$ cat config.mk
export PLATFORM = asap7
export DESIGN_NAME = instr_sequencer_flat
export DESIGN_NICKNAME = d
export VERILOG_FILES = /design/src/rtl/instr_sequencer_if.sv /design/src/rtl/instr_sequencer.sv /design/src/flat_wrapper.sv
export SDC_FILE = /design/constraint.sdc
export NUM_CORES = 1
export LEC_CHECK = 0
export BUFFER_PORTS_ARGS = -buffer_cell BUFx4_ASAP7_75t_R
export CORE_MARGIN = 1
export CORE_UTILIZATION = 50
export CORNER = BC
export CTS_CLUSTER_SIZE = 8
export DETAILED_ROUTE_END_ITERATION = 10
export HOLD_SLACK_MARGIN = 15.0
export PLACE_DENSITY_LB_ADDON = 0.05
export SETUP_SLACK_MARGIN = 2.0
export SLEW_MARGIN = 40
export SYNTH_ARGS = -nofsm -noshare
export SYNTH_HDL_FRONTEND = slang
export SYNTH_SLANG_ARGS = --single-unit
$ cat constraint.sdc
# times in ps, capacitances in fF
create_clock -name clk -period 300 [get_ports clk]
set_input_delay 15 -clock clk [delete_from_list [all_inputs] [get_ports clk]]
set_output_delay 15 -clock clk [all_outputs]
set_load 1 [all_outputs]
$ cat src/rtl/instr_sequencer_if.sv
`default_nettype none
// ============================================================================
// Module      : instr_sequencer_if
// Description : Fetch bus, datapath strobes and ALU flags of instr_sequencer.
// Revision    : 1.0 - initial release
// ============================================================================
interface instr_sequencer_if;
    logic        start;
    logic        mem_req;
    logic [31:0] mem_addr;
    logic        mem_ack;
    logic [31:0] mem_rdata;
    logic [31:0] instruction;
    logic        alu_en;
    logic        zero_flag;
    logic        eq_flag;
    logic        less_flag;
    logic        err_flag;
    logic        reg_we;
    logic [31:0] pc;
    logic        busy;
    logic        halted;
    logic [1:0]  fault_code;

    modport master (
        input  start, mem_ack, mem_rdata, zero_flag, eq_flag, less_flag, err_flag,
        output mem_req, mem_addr, instruction, alu_en, reg_we, pc, busy, halted, fault_code
    );

    modport slave (
        output start, mem_ack, mem_rdata, zero_flag, eq_flag, less_flag, err_flag,
        input  mem_req, mem_addr, instruction, alu_en, reg_we, pc, busy, halted, fault_code
    );
endinterface
`default_nettype wire

$ cat src/rtl/instr_sequencer.sv
`default_nettype none
// ============================================================================
// Module      : instr_sequencer
// Description : Multi-cycle fetch/execute/writeback controller for the CPU datapath.
// Revision    : 1.0 - initial release
// ============================================================================
module instr_sequencer #(
    parameter logic [31:0] RESET_PC = 32'h0000_0000,
    parameter int          MAX_WAIT = 16
) (
    input  logic               clk,
    input  logic               rst,
    instr_sequencer_if.master  bus
);
    localparam int                WAIT_W    = $clog2(MAX_WAIT);
    localparam logic [WAIT_W-1:0] WAIT_LAST = WAIT_W'(MAX_WAIT - 1);

    localparam logic [6:0] OPC_BRANCH = 7'b1100011;
    localparam logic [6:0] OPC_OP     = 7'b0110011;
    localparam logic [6:0] OPC_OPIMM  = 7'b0010011;

    localparam logic [1:0] FAULT_NONE     = 2'b00;
    localparam logic [1:0] FAULT_TIMEOUT  = 2'b01;
    localparam logic [1:0] FAULT_ALU      = 2'b10;
    localparam logic [1:0] FAULT_MISALIGN = 2'b11;

    typedef enum logic [2:0] {
        S_IDLE  = 3'd0,
        S_FETCH = 3'd1,
        S_EXEC  = 3'd2,
        S_WB    = 3'd3,
        S_HALT  = 3'd4
    } state_t;

    state_t            state_q, state_d;
    logic [31:0]       pc_q, pc_d;
    logic [31:0]       instr_q, instr_d;
    logic [WAIT_W-1:0] wait_q, wait_d;
    logic [1:0]        fault_q, fault_d;
    logic              eq_q, eq_d;
    logic              less_q, less_d;
    logic              err_q, err_d;

    logic              mem_req_w;
    logic              alu_en_w;
    logic              reg_we_w;
    logic [6:0]        opcode_w;
    logic [2:0]        funct3_w;
    logic [31:0]       imm_w;
    logic [31:0]       target_w;
    logic [31:0]       pc_inc_w;
    logic              taken_w;
    logic              br_bad_w;

    assign opcode_w = instr_q[6:0];
    assign funct3_w = instr_q[14:12];
    assign imm_w    = {{19{instr_q[31]}}, instr_q[31], instr_q[7],
                       instr_q[30:25], instr_q[11:8], 1'b0};
    assign target_w = pc_q + imm_w;
    assign pc_inc_w = pc_q + 32'd4;

    // Branch condition from the flags captured in EXEC; funct3 010/011 is not a branch.
    always_comb begin
        taken_w  = 1'b0;
        br_bad_w = 1'b0;
        case (funct3_w)
            3'b000:         taken_w  = eq_q;
            3'b001:         taken_w  = !eq_q;
            3'b100, 3'b110: taken_w  = less_q;
            3'b101, 3'b111: taken_w  = !less_q;
            default:        br_bad_w = 1'b1;
        endcase
    end

    always_ff @(posedge clk or posedge rst) begin
        if (rst) begin
            state_q <= S_IDLE;
            pc_q    <= RESET_PC;
            instr_q <= 32'h0;
            wait_q  <= '0;
            fault_q <= FAULT_NONE;
            eq_q    <= 1'b0;
            less_q  <= 1'b0;
            err_q   <= 1'b0;
        end else begin
            state_q <= state_d;
            pc_q    <= pc_d;
            instr_q <= instr_d;
            wait_q  <= wait_d;
            fault_q <= fault_d;
            eq_q    <= eq_d;
            less_q  <= less_d;
            err_q   <= err_d;
        end
    end

    always_comb begin
        state_d   = state_q;
        pc_d      = pc_q;
        instr_d   = instr_q;
        wait_d    = wait_q;
        fault_d   = fault_q;
        eq_d      = eq_q;
        less_d    = less_q;
        err_d     = err_q;
        mem_req_w = 1'b0;
        alu_en_w  = 1'b0;
        reg_we_w  = 1'b0;
        case (state_q)
            S_IDLE: begin
                if (bus.start) begin
                    state_d = S_FETCH;
                end
            end
            S_FETCH: begin
                mem_req_w = 1'b1;
                if (bus.mem_ack) begin
                    instr_d = bus.mem_rdata;
                    wait_d  = '0;
                    state_d = S_EXEC;
                end else if (wait_q == WAIT_LAST) begin
                    fault_d = FAULT_TIMEOUT;
                    state_d = S_HALT;
                end else begin
                    wait_d = wait_q + 1'b1;
                end
            end
            S_EXEC: begin
                alu_en_w = 1'b1;
                eq_d     = bus.eq_flag;
                less_d   = bus.less_flag;
                err_d    = bus.err_flag;
                state_d  = S_WB;
            end
            S_WB: begin
                if (err_q) begin
                    fault_d = FAULT_ALU;
                    state_d = S_HALT;
                end else if (opcode_w == OPC_BRANCH) begin
                    if (br_bad_w) begin
                        fault_d = FAULT_ALU;
                        state_d = S_HALT;
                    end else if (taken_w && (target_w[1:0] != 2'b00)) begin
                        fault_d = FAULT_MISALIGN;
                        state_d = S_HALT;
                    end else begin
                        pc_d    = taken_w ? target_w : pc_inc_w;
                        state_d = S_FETCH;
                    end
                end else begin
                    reg_we_w = (opcode_w == OPC_OP) || (opcode_w == OPC_OPIMM);
                    pc_d     = pc_inc_w;
                    state_d  = S_FETCH;
                end
            end
            S_HALT: begin
                state_d = S_HALT;
            end
            default: begin
                state_d = S_IDLE;
            end
        endcase
    end

    // Strobes decode straight from the state register so an async reset drops them at once.
    assign bus.mem_req     = mem_req_w;
    assign bus.mem_addr    = pc_q;
    assign bus.instruction = instr_q;
    assign bus.alu_en      = alu_en_w;
    assign bus.reg_we      = reg_we_w;
    assign bus.pc          = pc_q;
    assign bus.busy        = (state_q == S_FETCH) || (state_q == S_EXEC) || (state_q == S_WB);
    assign bus.halted      = (state_q == S_HALT);
    assign bus.fault_code  = fault_q;

endmodule
`default_nettype wire

$ cat src/flat_wrapper.sv
// flat-port wrapper written by rule: the top's interface ports become plain ports
module instr_sequencer_flat 
#(
    parameter logic [31:0] RESET_PC = 32'h0000_0000,
    parameter int          MAX_WAIT = 16
)
  (clk, rst, bus_start, bus_mem_ack, bus_mem_rdata, bus_zero_flag, bus_eq_flag, bus_less_flag, bus_err_flag, bus_mem_req, bus_mem_addr, bus_instruction, bus_alu_en, bus_reg_we, bus_pc, bus_busy, bus_halted, bus_fault_code);
  instr_sequencer_if bus_i ();
  input  logic clk;
  input  logic rst;
  input wire logic [$bits(bus_i.start)-1:0] bus_start;
  input wire logic [$bits(bus_i.mem_ack)-1:0] bus_mem_ack;
  input wire logic [$bits(bus_i.mem_rdata)-1:0] bus_mem_rdata;
  input wire logic [$bits(bus_i.zero_flag)-1:0] bus_zero_flag;
  input wire logic [$bits(bus_i.eq_flag)-1:0] bus_eq_flag;
  input wire logic [$bits(bus_i.less_flag)-1:0] bus_less_flag;
  input wire logic [$bits(bus_i.err_flag)-1:0] bus_err_flag;
  output wire logic [$bits(bus_i.mem_req)-1:0] bus_mem_req;
  output wire logic [$bits(bus_i.mem_addr)-1:0] bus_mem_addr;
  output wire logic [$bits(bus_i.instruction)-1:0] bus_instruction;
  output wire logic [$bits(bus_i.alu_en)-1:0] bus_alu_en;
  output wire logic [$bits(bus_i.reg_we)-1:0] bus_reg_we;
  output wire logic [$bits(bus_i.pc)-1:0] bus_pc;
  output wire logic [$bits(bus_i.busy)-1:0] bus_busy;
  output wire logic [$bits(bus_i.halted)-1:0] bus_halted;
  output wire logic [$bits(bus_i.fault_code)-1:0] bus_fault_code;
  assign bus_i.start = bus_start;
  assign bus_i.mem_ack = bus_mem_ack;
  assign bus_i.mem_rdata = bus_mem_rdata;
  assign bus_i.zero_flag = bus_zero_flag;
  assign bus_i.eq_flag = bus_eq_flag;
  assign bus_i.less_flag = bus_less_flag;
  assign bus_i.err_flag = bus_err_flag;
  assign bus_mem_req = bus_i.mem_req;
  assign bus_mem_addr = bus_i.mem_addr;
  assign bus_instruction = bus_i.instruction;
  assign bus_alu_en = bus_i.alu_en;
  assign bus_reg_we = bus_i.reg_we;
  assign bus_pc = bus_i.pc;
  assign bus_busy = bus_i.busy;
  assign bus_halted = bus_i.halted;
  assign bus_fault_code = bus_i.fault_code;
  instr_sequencer #(.RESET_PC(RESET_PC), .MAX_WAIT(MAX_WAIT)) u_core (.clk(clk), .rst(rst), .bus(bus_i));
endmodule
* Yosys cells after proc, flatten, opt, wreduce, memory -nomap -nowiden
Cells that the tools add are included.
Operators by class: muxes and demuxes 27, reductions and logical operators 18, $add $sub $neg 3, eq/ne operators 22, multipliers 0, magnitude comparators 0, shift-type cells 0, bitwise operators 1, div/mod/pow operators 0
Operators with widths (count):
- $mux 32 | 4
- $add 32x3->32 const B | 1
- $add 32x32->32 | 1
- $mux 3 | 7
- $eq 3x3->1 const B | 5
- $pmux 3 s5 | 1
- $mux 2 | 6
- $ne 2x2->1 const B | 5
- $mux 4 | 2
- $eq 7x5->1 const B | 1
- $eq 7x6->1 const B | 1
- $eq 7x7->1 const B | 1
- $eq 3x1->1 const B | 2
- $eq 3x2->1 const B | 2
- $logic_not 3->1 | 2
- $reduce_and 2->1 | 3
- $reduce_or 6->1 | 1
- $mux 1 | 5
- $reduce_and 5->1 | 1
- $add 4x1->4 const B | 1
- $eq 4x4->1 const B | 1
- $ne 4x2->1 const B | 1
- $pmux 1 s4 | 1
- $pmux 2 s2 | 1
- other kinds (10) | 15
Word-level totals: output and inout bits 103, memory bits (read-only) 0, bits in registers 76, memory bits (writable) 0, memories kept 0, latch bits 0, bits of input ports 40, word-level logic and storage cells 79

* Longest topological paths before layout
Gate-level depths: netlist of the first run.
depth after elaboration 9, gate-level depth with buffers 10, depth with buffers taken out 10

* Worst setup path before layout of the first run
Ideal clock, no wire load.
path kind flip-flop to flip-flop, from reg u_core.pc_q[2], in the netlist u_core.bus.mem_addr[2], to reg u_core.pc_q[31], in the netlist u_core.bus.mem_addr[31], stages on the path, launching flop included 11, data required time 284.7 ps, library setup time 15.3 ps, path slack 2.5 ps, period minus slack after synthesis 297.5 ps, arrival 282.2 ps, buffers on the path 0, cell sequence DFFASRHQNx1 INVx1 FAx1 MAJx2 OA221x2 OR4x1 AND3x2 AO221x1 OA211x2 OA31x2 XNOR2x1
Between the ends: cells in the longest elaborated chain, start to end 5, elaborated cells on any way between the ends 6, classes of those cells 2 x add/sub; 4 x mux
Ends and longest elaborated chain:
- start: declaration | line instr_sequencer.sv:36 | logic [31:0] pc_q, pc_d;
- start signal: assignment | line instr_sequencer.sv:87 | pc_q <= pc_d;
- $add 32x3->32 / $add 32x32->32 (equally long branches) | line instr_sequencer.sv:60, instr_sequencer.sv:59
- $mux 32 | line instr_sequencer.sv:147 | pc_d = taken_w ? target_w : pc_inc_w;
- $mux 32 | line instr_sequencer.sv:143 | end else if (taken_w && (target_w[1:0] != 2'b00)) begin
- $mux 32 | line instr_sequencer.sv:140 | if (br_bad_w) begin
- $mux 32 (*) | line instr_sequencer.sv:139 | end else if (opcode_w == OPC_BRANCH) begin
Mark *: on every way between the ends. The rest lies on a longest branch, timed or not. The select of a mux whose other input is x is not followed. A chain may end at the register's enable or synchronous reset.

* Final worst setup path of the first run
from reg u_core.pc_q[7], in the netlist u_core.bus.mem_addr[7], to reg u_core.pc_q[28], in the netlist u_core.bus.mem_addr[28]
Same word-level chain as after synthesis.

==> out/metrics.yaml, run 1 <==
reg2regPathDepth: 8
setup_viol: 0
clk_path_buf_depth: 2
p_comb_share_pct: 68.9
setup_tns_ps: 0
portBuffers: 139
multi_input_area_sq_um: 53.45
yosys_warnings: 1
cpMostUsedCell: "AND4x1"
maxCapViolCount: 0
num_vias: 7823
regToRegSetupSlack_ps: 13
tightest_slew_ps: 129.1
p_leak_uw: 0.07413
synthTopCellsByArea: "DFFASRHQNx1, OA21x2, BUFx2, XNOR2x2, AO21x1"
required_ps: 337
die_area_sq_um: 244.2
slew_headroom_pct: 59.66
die_h_um: 15.63
min_period_over_period_pct: 95.73
critPathSlowestCell: "DFFASRHQNx1"
path_clk_slew_ps: 22
p_sw_uw: 1163
grt_max_degree: 40
ir_drop_v: 0.005730
ys_async_sr_fraction_pct: 100.0
path_cells: "XOR2x2 -> AND4x1 -> AOI211x1 -> OAI21x1 -> AND3x1 -> AND4x1 -> OR3x1 -> AO32x1"
synth.yosys.seq_area_share_pct: 30.62
r2r-start: "u_core.bus.mem_addr[7]$_DFFE_PP0P_"
die_w_um: 15.63
yosys.area.top_type: "DFFASRHQNx1"
rows: 50
seq_power_share_pct: 22.5
drc: 0
skew_ps: 3.859
pwr-share-clk_pct: 8.6
seqCellArea_sq_um: 28.43
ys_ff_latch: 75
cts_tree: "built"
cts.sinks: 75
synth_top_area_share_pct: 30.62
area_growth_pct: 28.65
internal-power_uw: 1755
dpl.cell_count: 990
routed_via_density: 6.997
gp_congestion: 0.5764
track_usage_pct: 11.13
htreeDepth: 3
power_uw: 2918
fmax_mhz: 3482
crit_path_end_kind: "flip-flop"
synthCells: 731
fillers: 1002
first_global_vias: 7495
gr-total-overflow: 0
ios: 143
final.min_clock_period_ps: 287.2
synth_ff_type: "DFFASRHQNx1"
drtIter0Drc: 227
stdcell_count: 1118
timing_hold_violations_final: 0
core_area_sq_um: 183.0
root_buffer: "BUFx4"
postRouteAntennaNets: 0
dp_hpwl_mm: 1.631
r2r_end: "u_core.bus.mem_addr[28]$_DFFE_PP0P_"
wl_mm: 2.217
fin_nets: 1054
power_density_nw_per_um2: 24430
start_util_pct: 50.75
synth_cell_type_count: 46
syn_avg_cell_area_sq_um: 0.1270
status: "finished clean"
cts_buffers: 9
clk_latency_ps: 50
worst-setup-path-type: "flip-flop to flip-flop"
antenna_cells: 0
wire_per_inst_um: 1.983
crit_fanout: 7
start_kind: "flip-flop"
hp-class: "primary input to async pin"
layout-drive-gt1-share_pct: 49.61
drt_first_pass_iters: 4
crit_path_max_incr_delay_ps: 65
drv_slew: 0
swShare_pct: 39.84
rsz0062_at_grt: "false"
synth_area_sq_um: 92.86
grt_pass1_wl_mm: 3.558
cp.arrival_ps: 324
[metrics by stage]
stage	setup WS, ps	hold WS (ps)	cell area, sq um	util (%)
global route	2.802	15.17	119.5	65.29
finish	12.81	17.36	119.5	65.29
floorplan	2.519	19.88	96.14	-
global placement	14.37	36.72	109.5	59.82
detailed placement	12.49	36.83	109.5	59.82
CTS	8.184	15.07	119.2	65.16
[cell usage in the layout, fill, tap and decap left out, types with 23 or more instances in the layout]
cell,count
INVx1,81
XNOR2x2,35
AND4x1,24
OR3x1,25
BUFx4,148
OA211x2,24
BUFx3,33
AND2x2,23
TIEHIx1,75
AO21x1,64
OA21x2,61
NAND2x1,38
BUFx2,112
DFFASRHQNx1,75
[power groups by stage]
| stage | registers, uW | logic (uW) | clock network, uW |
|---|---|---|---|
| final | 657 | 2010 | 252 |
| after global placement | 664 | 1850 | 0 |
| after global routing | 667 | 2090 | 266 |
| after floorplan | 613 | 1540 | 0 |
| after CTS | 656 | 2000 | 256 |
| after detailed placement | 666 | 1870 | 0 |
[worst max-delay path: cells and delay by family (launching register included)]
kind            cells  cell delay, ps
compound gates      3              85
simple gates        4              88
flops               1              65
xor+xnor            1              35
[synth_stat cells (4+ instances only)]
cell,n
AND2x2,23
AND3x1,16
AND4x1,24
AND5x1,7
AO21x1,64
AO221x1,4
AO22x1,5
AO32x1,4
AOI211x1,5
AOI21x1,4
BUFx2,80
BUFx3,4
BUFx6f,5
DFFASRHQNx1,75
INVx1,83
MAJx2,8
NAND2x1,38
NAND3x1,4
NOR2x1,15
OA211x2,24
OA21x2,61
OA22x2,4
OA31x2,4
OAI21x1,15
OAI22x1,7
OR2x2,18
OR3x1,25
OR4x1,15
OR5x1,9
XNOR2x1,13
XNOR2x2,35
XOR2x2,11
[flip-flops by register name, summed over array words and instances (netlist names)]
register                flops
u_core.less_q               1
u_core.state_q              3
u_core.wait_q               4
u_core.bus.fault_code       2
u_core.eq_q                 1
u_core.bus.mem_addr        31
u_core.err_q                1
u_core.bus.instruction     32
[how the worst max path moves through the flow]
stage	start	to	slack (ps)	depth (start not counted)
after floorplan	u_core.bus.mem_addr[2]$_DFFE_PP0P_	u_core.bus.mem_addr[31]$_DFFE_PP0P_	3	10
after global placement	u_core.bus.instruction[9]$_DFFE_PP0P_	u_core.bus.mem_addr[31]$_DFFE_PP0P_	14	10
after detailed placement	u_core.bus.instruction[9]$_DFFE_PP0P_	u_core.bus.mem_addr[31]$_DFFE_PP0P_	12	10
after CTS	u_core.bus.instruction[9]$_DFFE_PP0P_	u_core.bus.mem_addr[31]$_DFFE_PP0P_	8	10
after global routing	u_core.bus.mem_addr[3]$_DFFE_PP0P_	u_core.bus.mem_addr[20]$_DFFE_PP0P_	3	8
final	u_core.bus.mem_addr[7]$_DFFE_PP0P_	u_core.bus.mem_addr[28]$_DFFE_PP0P_	13	8
[logic make-up after synthesis]
| logic type | Yosys count | synth area share (%) |
|---|---|---|
| buffers and inverters | 175 | 11.73 |
| adders and majority gates | 9 | 1.350 |
| other | 2 | 0.09421 |
| AOI/OAI and AO/OA | 207 | 24.74 |
| DFF | 75 | 30.62 |
| xor gates and xnor gates | 59 | 10.39 |
| and+or+nand+nor | 204 | 21.07 |
[layout make-up]
cell class,instances,area share [%]
Clock buffer,9,0.7689
Clock inverter,7,0.7566
Inverter,83,3.063
Multi-Input combinational cell,479,44.74
Sequential cell,75,23.80
Tap cell,100,2.441
Tie cell,77,2.819
Timing Repair Buffer,288,21.61
[layer usage]
layer	GRT usage, %	wire length (um)	vias to the layer above
M5	3.331	83	0
M6	0	0	0
M1	-	-	2955
M3	24.05	1163	460
M2	23.81	787	4312
M4	2.866	182	96
M7	0	0	-
[timing repair]
action / 4_1_cts / 5_1_grt
resized for setup: 0 / 1
setup buffers: 0 / 0
endpoints found under the setup margin: 0 / 1
hold buffers: 109 / 3
hold endpoints to repair: 73 / 3
Note: power is estimated with default switching activity, not from simulation.
==> inputs of run 2 (changes only) <==
- CORE_UTILIZATION: 50 -> 52
- PLACE_DENSITY: not set -> 0.8
- PLACE_DENSITY_LB_ADDON: 0.05 -> not set
==> run 2 against run 1 <==
Compared with the run above:
- clock skew decreased by 0.32 ps
- die area decreased by 3.4%
- global-route usage is 0.82 points higher
- via count rose by 1.5%
- final area fell by 0.49%
- non-clock buffer count down 3
- first-iteration DRC count grew 21%
- sequential power is 0.8% lower
- setup slack got worse by 3.4 ps
- total power hardly changed
- critical endpoint is now u_core.bus.mem_addr[20]$_DFFE_PP0P_
- largest cell class unchanged
==> out/metrics.yaml, run 2 (synthesis gave the netlist of run 1 again) <==
status: "finished clean"  # unchanged
hp-class: "primary input to flip-flop"  # was primary input to async pin
ctsResizeCount: 0  # unchanged
power_uw: 2921  # was 2918 uW
rsz0062_at_grt: "false"  # unchanged
path_delay_family: "compound AO/OA/AOI/OAI gates"  # was simple AND/OR/NAND/NOR gates
ios: 143  # unchanged
fmax_mhz: 3442  # was 3482 MHz
holdWs_ps: 18.79  # was 17.36 ps
regToRegSetupSlack_ps: 9  # was 13 ps
seqCellArea_sq_um: 28.43  # unchanged
wire_per_inst_um: 2.058  # was 1.983 um
drt_first_pass_iters: 4  # unchanged
rows: 49  # was 50
crit_end: "u_core.bus.mem_addr[20]$_DFFE_PP0P_"  # was u_core.bus.mem_addr[28]$_DFFE_PP0P_
seq_power_share_pct: 22.3  # was 22.5%
core_area_sq_um: 175.7  # was 183.0 sq um
start_kind: "flip-flop"  # unchanged
postRouteAntennaNets: 0  # unchanged
start_util_pct: 52.84  # was 50.75%
crit_path_end_kind: "flip-flop"  # unchanged
ir_drop_v: 0.005479  # was 0.005730 V
r2r_end: "u_core.bus.mem_addr[20]$_DFFE_PP0P_"  # was u_core.bus.mem_addr[28]$_DFFE_PP0P_
crit_fanout: 8  # was 7
crit_path_max_incr_delay_ps: 65  # about the same
fin_nets: 1051  # was 1,054
p_sw_uw: 1164  # was 1163 uW
layout_common_cells: "BUFx4, BUFx2, INVx1"  # unchanged
largest_reg_flops: 32  # unchanged
setup_viol: 0  # unchanged
multi_input_area_sq_um: 53.45  # unchanged
power_density_nw_per_um2: 24570  # was 24,430 nW/um^2
first_global_vias: 7399  # was 7,495
slew_headroom_pct: 53.26  # was 59.66%
min_period_over_period_pct: 96.86  # was 95.73%
dp_hpwl_mm: 1.599  # was 1.631 mm
cts.sinks: 75  # unchanged
internal-power_uw: 1757  # was 1755 uW
cp.arrival_ps: 327  # was 324 ps
maxCapViolCount: 0  # unchanged
gr-total-overflow: 0  # unchanged
skew_ps: 3.534  # was 3.859 ps
grt_pass1_wl_mm: 3.580  # was 3.558 mm
layout-drive-gt1-share_pct: 49.36  # was 49.61%
path_clk_slew_ps: 20  # was 22 ps
tightest_slew_ps: 149.6  # was 129.1 ps
num_vias: 7941  # was 7,823
cts_buffers: 9  # unchanged
final_common_cell: "BUFx4"  # unchanged
critPathLaunch: "u_core.bus.mem_addr[3]$_DFFE_PP0P_"  # was u_core.bus.mem_addr[7]$_DFFE_PP0P_
area_growth_pct: 28.03  # was 28.65%
root_buffer: "BUFx4"  # unchanged
track_usage_pct: 11.96  # was 11.13%
drv_slew: 0  # unchanged
r2r-start: "u_core.bus.mem_addr[3]$_DFFE_PP0P_"  # was u_core.bus.mem_addr[7]$_DFFE_PP0P_
gp_congestion: 0.5876  # was 0.5764
die_h_um: 15.36  # was 15.63 um
portBuffers: 139  # unchanged
reg2regPathDepth: 8  # unchanged
worst-setup-path-type: "flip-flop to flip-flop"  # unchanged
p_comb_share_pct: 69.4  # was 68.9%
clk_latency_ps: 49  # was 50 ps
cts_tree: "built"  # unchanged
critPathSlowestCell: "DFFASRHQNx1"  # unchanged
cts_setup_buffers: 0  # unchanged
required_ps: 336  # was 337 ps
drtIter0Drc: 275  # was 227
final.min_clock_period_ps: 290.6  # was 287.2 ps
cp.depth: 8  # unchanged
antenna_cells: 0  # unchanged
htreeDepth: 3  # unchanged
die_area_sq_um: 236.0  # was 244.2 sq um
swShare_pct: 39.84  # about the same
path_cells: "OA222x2 -> AOI211x1 -> AOI211x1 -> OAI21x1 -> AND4x1 -> AO21x1 -> OR3x1 -> AND4x1"  # was XOR2x2 -> AND4x1 -> AOI211x1 -> OAI21x1 -> AND3x1 -> AND4x1 -> OR3x1 -> AO32x1
clk_path_buf_depth: 2  # unchanged
grt_max_degree: 44  # was 40
pwr-share-clk_pct: 8.3  # was 8.6%
p_leak_uw: 0.07388  # was 0.07413 uW
fillers: 868  # was 1,002
worst-path-buf-inv: 0  # unchanged
wl_mm: 2.291  # was 2.217 mm
setup_tns_ps: 0  # unchanged
timing_hold_violations_final: 0  # unchanged
die_w_um: 15.36  # was 15.63 um
drc: 0  # unchanged
routed_via_density: 7.135  # was 6.997
-- run 2: cell types whose count changed in the layout (fill, tap and decap cells not counted), sizes merged --
cell | previous run | this run
CKINVDC | 1 | 0
BUF | 297 | 296
INV | 89 | 88
-- run 2: final cells by class --
type,instances,share of cell area (%)
tie cells,77,2.833
clock inverters,5,0.3924
clock buffers,11,0.8953
inverters,83,3.066
well taps,98,2.404
multi-input cells,479,44.96
flip-flops and latches,75,23.91
repair buffers,285,21.54
-- run 2: stage by stage --
step                utilization, %  area [sq um]  std cells  setup WS (ps)
floorplan                        -         96.14        806          2.519
global placement             62.25         109.4        988          18.21
detailed placement           62.25         109.4        988          16.55
CTS                          67.65         118.9       1113          12.06
global route                 67.65         118.9       1113          3.565
finish                       67.65         118.9       1113          9.432
-- run 2: how the worst min path moves through the flow --
stage	startpoint	to	slack [ps]	cells past startpoint
after CTS	bus_mem_rdata[18]	u_core.bus.instruction[18]$_DFFE_PP0P_	16	5
after global routing	bus_err_flag	u_core.err_q$_DFFE_PP0P_	16	5
after detailed placement	bus_mem_rdata[26]	u_core.bus.instruction[26]$_DFFE_PP0P_	37	2
after global placement	bus_mem_rdata[24]	u_core.bus.instruction[24]$_DFFE_PP0P_	37	2
final	bus_err_flag	u_core.err_q$_DFFE_PP0P_	19	5
after floorplan	bus_mem_rdata[15]	u_core.bus.instruction[15]$_DFFE_PP0P_	20	1
-- run 2: worst min-delay path, delay by kind of cell --
family	cells	cell delay, ps
compound gates	1	15
buf+inv	4	51
-- run 2: per-layer routing --
metal / track usage [%] / up-vias / routed length (um)
M1: - / 2948 / -
M2: 25.90 / 4282 / 766
M3: 25.16 / 601 / 1153
M4: 4.294 / 110 / 290
M5: 2.817 / 0 / 80
M6: 0 / 0 / 0
M7: 0 / - / 0
-- run 2: power by group through the flow --
stage          Sequential [uW]  Combinational [uW]  Clock (uW)
2_1_floorplan              613                1540           0
3_3_place_gp               658                1860           0
3_5_place_dp               660                1870           0
4_1_cts                    651                2000         244
6_report                   652                2030         243
5_1_grt                    662                2100         255
-- run 2: timing repair --
action | 4_1_cts | 5_1_grt
endpoints found under the hold margin | 78 | 0
setup endpoints to repair | 0 | 0
hold buffers | 109 | 0
==> inputs of run 3 (changes only) <==
- REMOVE_ABC_BUFFERS: not set -> 1
==> run 3 against run 2 <==
Compared with the run above:
- final cell count is 0.36% higher
- critical path depth is 2 higher
- combinational power hardly changed
- fmax is 0.53% lower
- flip-flop and latch count stayed put
- routed wire length is 0.17% lower
- clock power is 15% higher
- die area stayed put
- sequential share of layout area is 0.24 points lower
- via count is 0.97% higher
- global-route usage is 0.12 points lower
- critical path type unchanged
- highest routed layer unchanged
==> out/metrics.yaml, run 3 (synthesis gave the netlist of run 1 again) <==
fmax_mhz: 3423  # was 3442 MHz
worst-setup-path-type: "flip-flop to flip-flop"  # unchanged
place_area_sq_um: 109.6  # was 109.4 sq um
min_period_over_period_pct: 97.37  # was 96.86%
skew_ps: 4.278  # was 3.534 ps
gr-total-overflow: 0  # unchanged
root_buffer: "BUFx4"  # unchanged
use_m4_pct: 3.919  # was 4.294%
use_m3_pct: 24.80  # was 25.16%
path_clk_slew_ps: 24  # was 20 ps
die_h_um: 15.36  # unchanged
wire_per_inst_um: 2.047  # was 2.058 um
grt_max_degree: 76  # was 44
ctsResizeCount: 0  # unchanged
required_ps: 335  # was 336 ps
cts_tree: "built"  # unchanged
internal-power_uw: 1777  # was 1757 uW
rows: 49  # unchanged
antenna_cells: 0  # unchanged
timing_hold_violations_final: 0  # unchanged
p_sw_uw: 1179  # was 1164 uW
largest_reg_flops: 32  # unchanged
layout-drive-gt1-share_pct: 49.56  # was 49.36%
path_cells: "INVx1 -> FAx1 -> MAJx2 -> OA221x2 -> OR4x1 -> AND3x2 -> AO221x1 -> OA211x2 -> OA31x2 -> XNOR2x1"  # was OA222x2 -> AOI211x1 -> AOI211x1 -> OAI21x1 -> AND4x1 -> AO21x1 -> OR3x1 -> AND4x1
fin_nets: 1055  # was 1,051
tightest_slew_ps: 118.8  # was 149.6 ps
start_kind: "flip-flop"  # unchanged
ios: 143  # unchanged
dp_hpwl_mm: 1.536  # was 1.599 mm
area_growth_pct: 29.31  # was 28.03%
clk_path_buf_depth: 2  # unchanged
p_leak_uw: 0.07456  # was 0.07388 uW
final.min_clock_period_ps: 292.1  # was 290.6 ps
core_area_sq_um: 175.7  # unchanged
start_util_pct: 52.84  # unchanged
htreeDepth: 3  # unchanged
rsz0062_at_grt: "false"  # unchanged
track_usage_pct: 11.84  # was 11.96%
cts_buffers: 9  # unchanged
busiest_layer: "M2"  # unchanged
die_w_um: 15.36  # unchanged
path_delay_family: "compound AO/OA/AOI/OAI gates"  # unchanged
slew_headroom_pct: 62.87  # was 53.26%
drtIter0Drc: 205  # was 275
m2_usage_pct: 25.68  # was 25.90%
layout_common_cells: "BUFx4, BUFx2, INVx1"  # unchanged
gp_congestion: 0.5843  # was 0.5876
pwr-share-clk_pct: 9.4  # was 8.3%
drc: 0  # unchanged
drt_first_pass_iters: 4  # unchanged
num_vias: 8018  # was 7,941
ir_drop_v: 0.006911  # was 0.005479 V
first_global_vias: 7475  # was 7,399
die_area_sq_um: 236.0  # unchanged
wl_mm: 2.287  # was 2.291 mm
drv_slew: 0  # unchanged
postRouteAntennaNets: 0  # unchanged
cts.sinks: 75  # unchanged
power_density_nw_per_um2: 24620  # was 24,570 nW/um^2
fin_area_sq_um: 120.1  # was 118.9 sq um
clk_latency_ps: 50  # was 49 ps
cp.arrival_ps: 327  # about the same
crit_fanout: 4  # was 8
portBuffers: 139  # unchanged
worst-path-buf-inv: 1  # was 0
swShare_pct: 39.89  # was 39.84%
crit_path_end_kind: "flip-flop"  # unchanged
seq_power_share_pct: 22.2  # was 22.3%
grt_pass1_wl_mm: 3.584  # was 3.580 mm
critPathSlowestCell: "DFFASRHQNx1"  # unchanged
routed_via_density: 7.178  # was 7.135
hp-class: "primary input to flip-flop"  # unchanged
setup_viol: 0  # unchanged
cts_setup_buffers: 0  # unchanged
status: "finished clean"  # unchanged
p_comb_share_pct: 68.3  # was 69.4%
maxCapViolCount: 0  # unchanged
crit_path_max_incr_delay_ps: 47  # was 65 ps
setup_tns_ps: 0  # unchanged
final_common_cell: "BUFx4"  # unchanged
[run 3: path summary, 6_finish.rpt]
kind,from,slack [ps],endpoint,cells past startpoint
setup / recovery,u_core.bus.instruction[9]$_DFFE_PP0P_,8,u_core.bus.mem_addr[31]$_DFFE_PP0P_,10
hold / removal,bus_mem_rdata[19],18,u_core.bus.instruction[19]$_DFFE_PP0P_,5
setup reg to reg,u_core.bus.instruction[9]$_DFFE_PP0P_,8,u_core.bus.mem_addr[31]$_DFFE_PP0P_,10
hold reg to reg,u_core.bus.mem_addr[31]$_DFFE_PP0P_,39,u_core.bus.mem_addr[31]$_DFFE_PP0P_,1
max in group asynchronous,rst,237,u_core.bus.mem_addr[6]$_DFFE_PP0P_,6
min in group asynchronous,rst,25,u_core.bus.mem_addr[31]$_DFFE_PP0P_,6
[run 3: timing repair]
item	in CTS	in global routing
hold buffers	109	2
hold endpoints to repair	112	2
setup endpoints to repair	0	0
[run 3: power groups by stage]
stage | registers (uW) | logic [uW] | clock network, uW
final | 657 | 2020 | 279
after global routing | 664 | 2090 | 292
after CTS | 654 | 2000 | 279
after detailed placement | 663 | 1860 | 0
after global placement | 662 | 1850 | 0
after floorplan | 701 | 1370 | 0
[run 3: final cells by class]
| cell class | instances | area (sq um) |
|---|---|---|
| fillers | 820 | 55.67 |
| multi-input cells | 479 | 53.45 |
| flip-flops and latches | 75 | 28.43 |
| repair buffers | 289 | 25.92 |
| inverters | 83 | 3.645 |
| tie cells | 77 | 3.368 |
| well taps | 98 | 2.858 |
| clock inverters | 6 | 1.254 |
| clock buffers | 10 | 1.152 |
[run 3: worst reg2reg max path: stages (launching register included)]
cell	delay, ps
DFFASRHQNx1	47
INVx1	19
FAx1	22
MAJx2	28
OA221x2	25
OR4x1	31
AND3x2	20
AO221x1	32
OA211x2	26
OA31x2	19
XNOR2x1	9
[run 3: routing by layer]
layer  wire length [um]  vias to the layer above  share of wire, %
M5                   75                        0               3.3
M3                 1153                      616                50
M7                    0                        -                 0
M2                  773                     4372                34
M1                    -                     2957                 -
M4                  285                       73                12
M6                    0                        0                 0
[run 3: stage by stage]
stage | instances | hold slack (ps) | power (uW) | utilization, % | worst slack, ps
after global routing | 1117 | 15.77 | 3043 | 68.33 | 2.227
after CTS | 1115 | 15.70 | 2929 | 68.24 | 10.31
after floorplan | 714 | 10.46 | 2074 | - | -162.9
final | 1117 | 17.63 | 2956 | 68.33 | 7.888
after global placement | 990 | 36.72 | 2513 | 62.35 | 16.65
after detailed placement | 990 | 36.84 | 2527 | 62.35 | 14.44
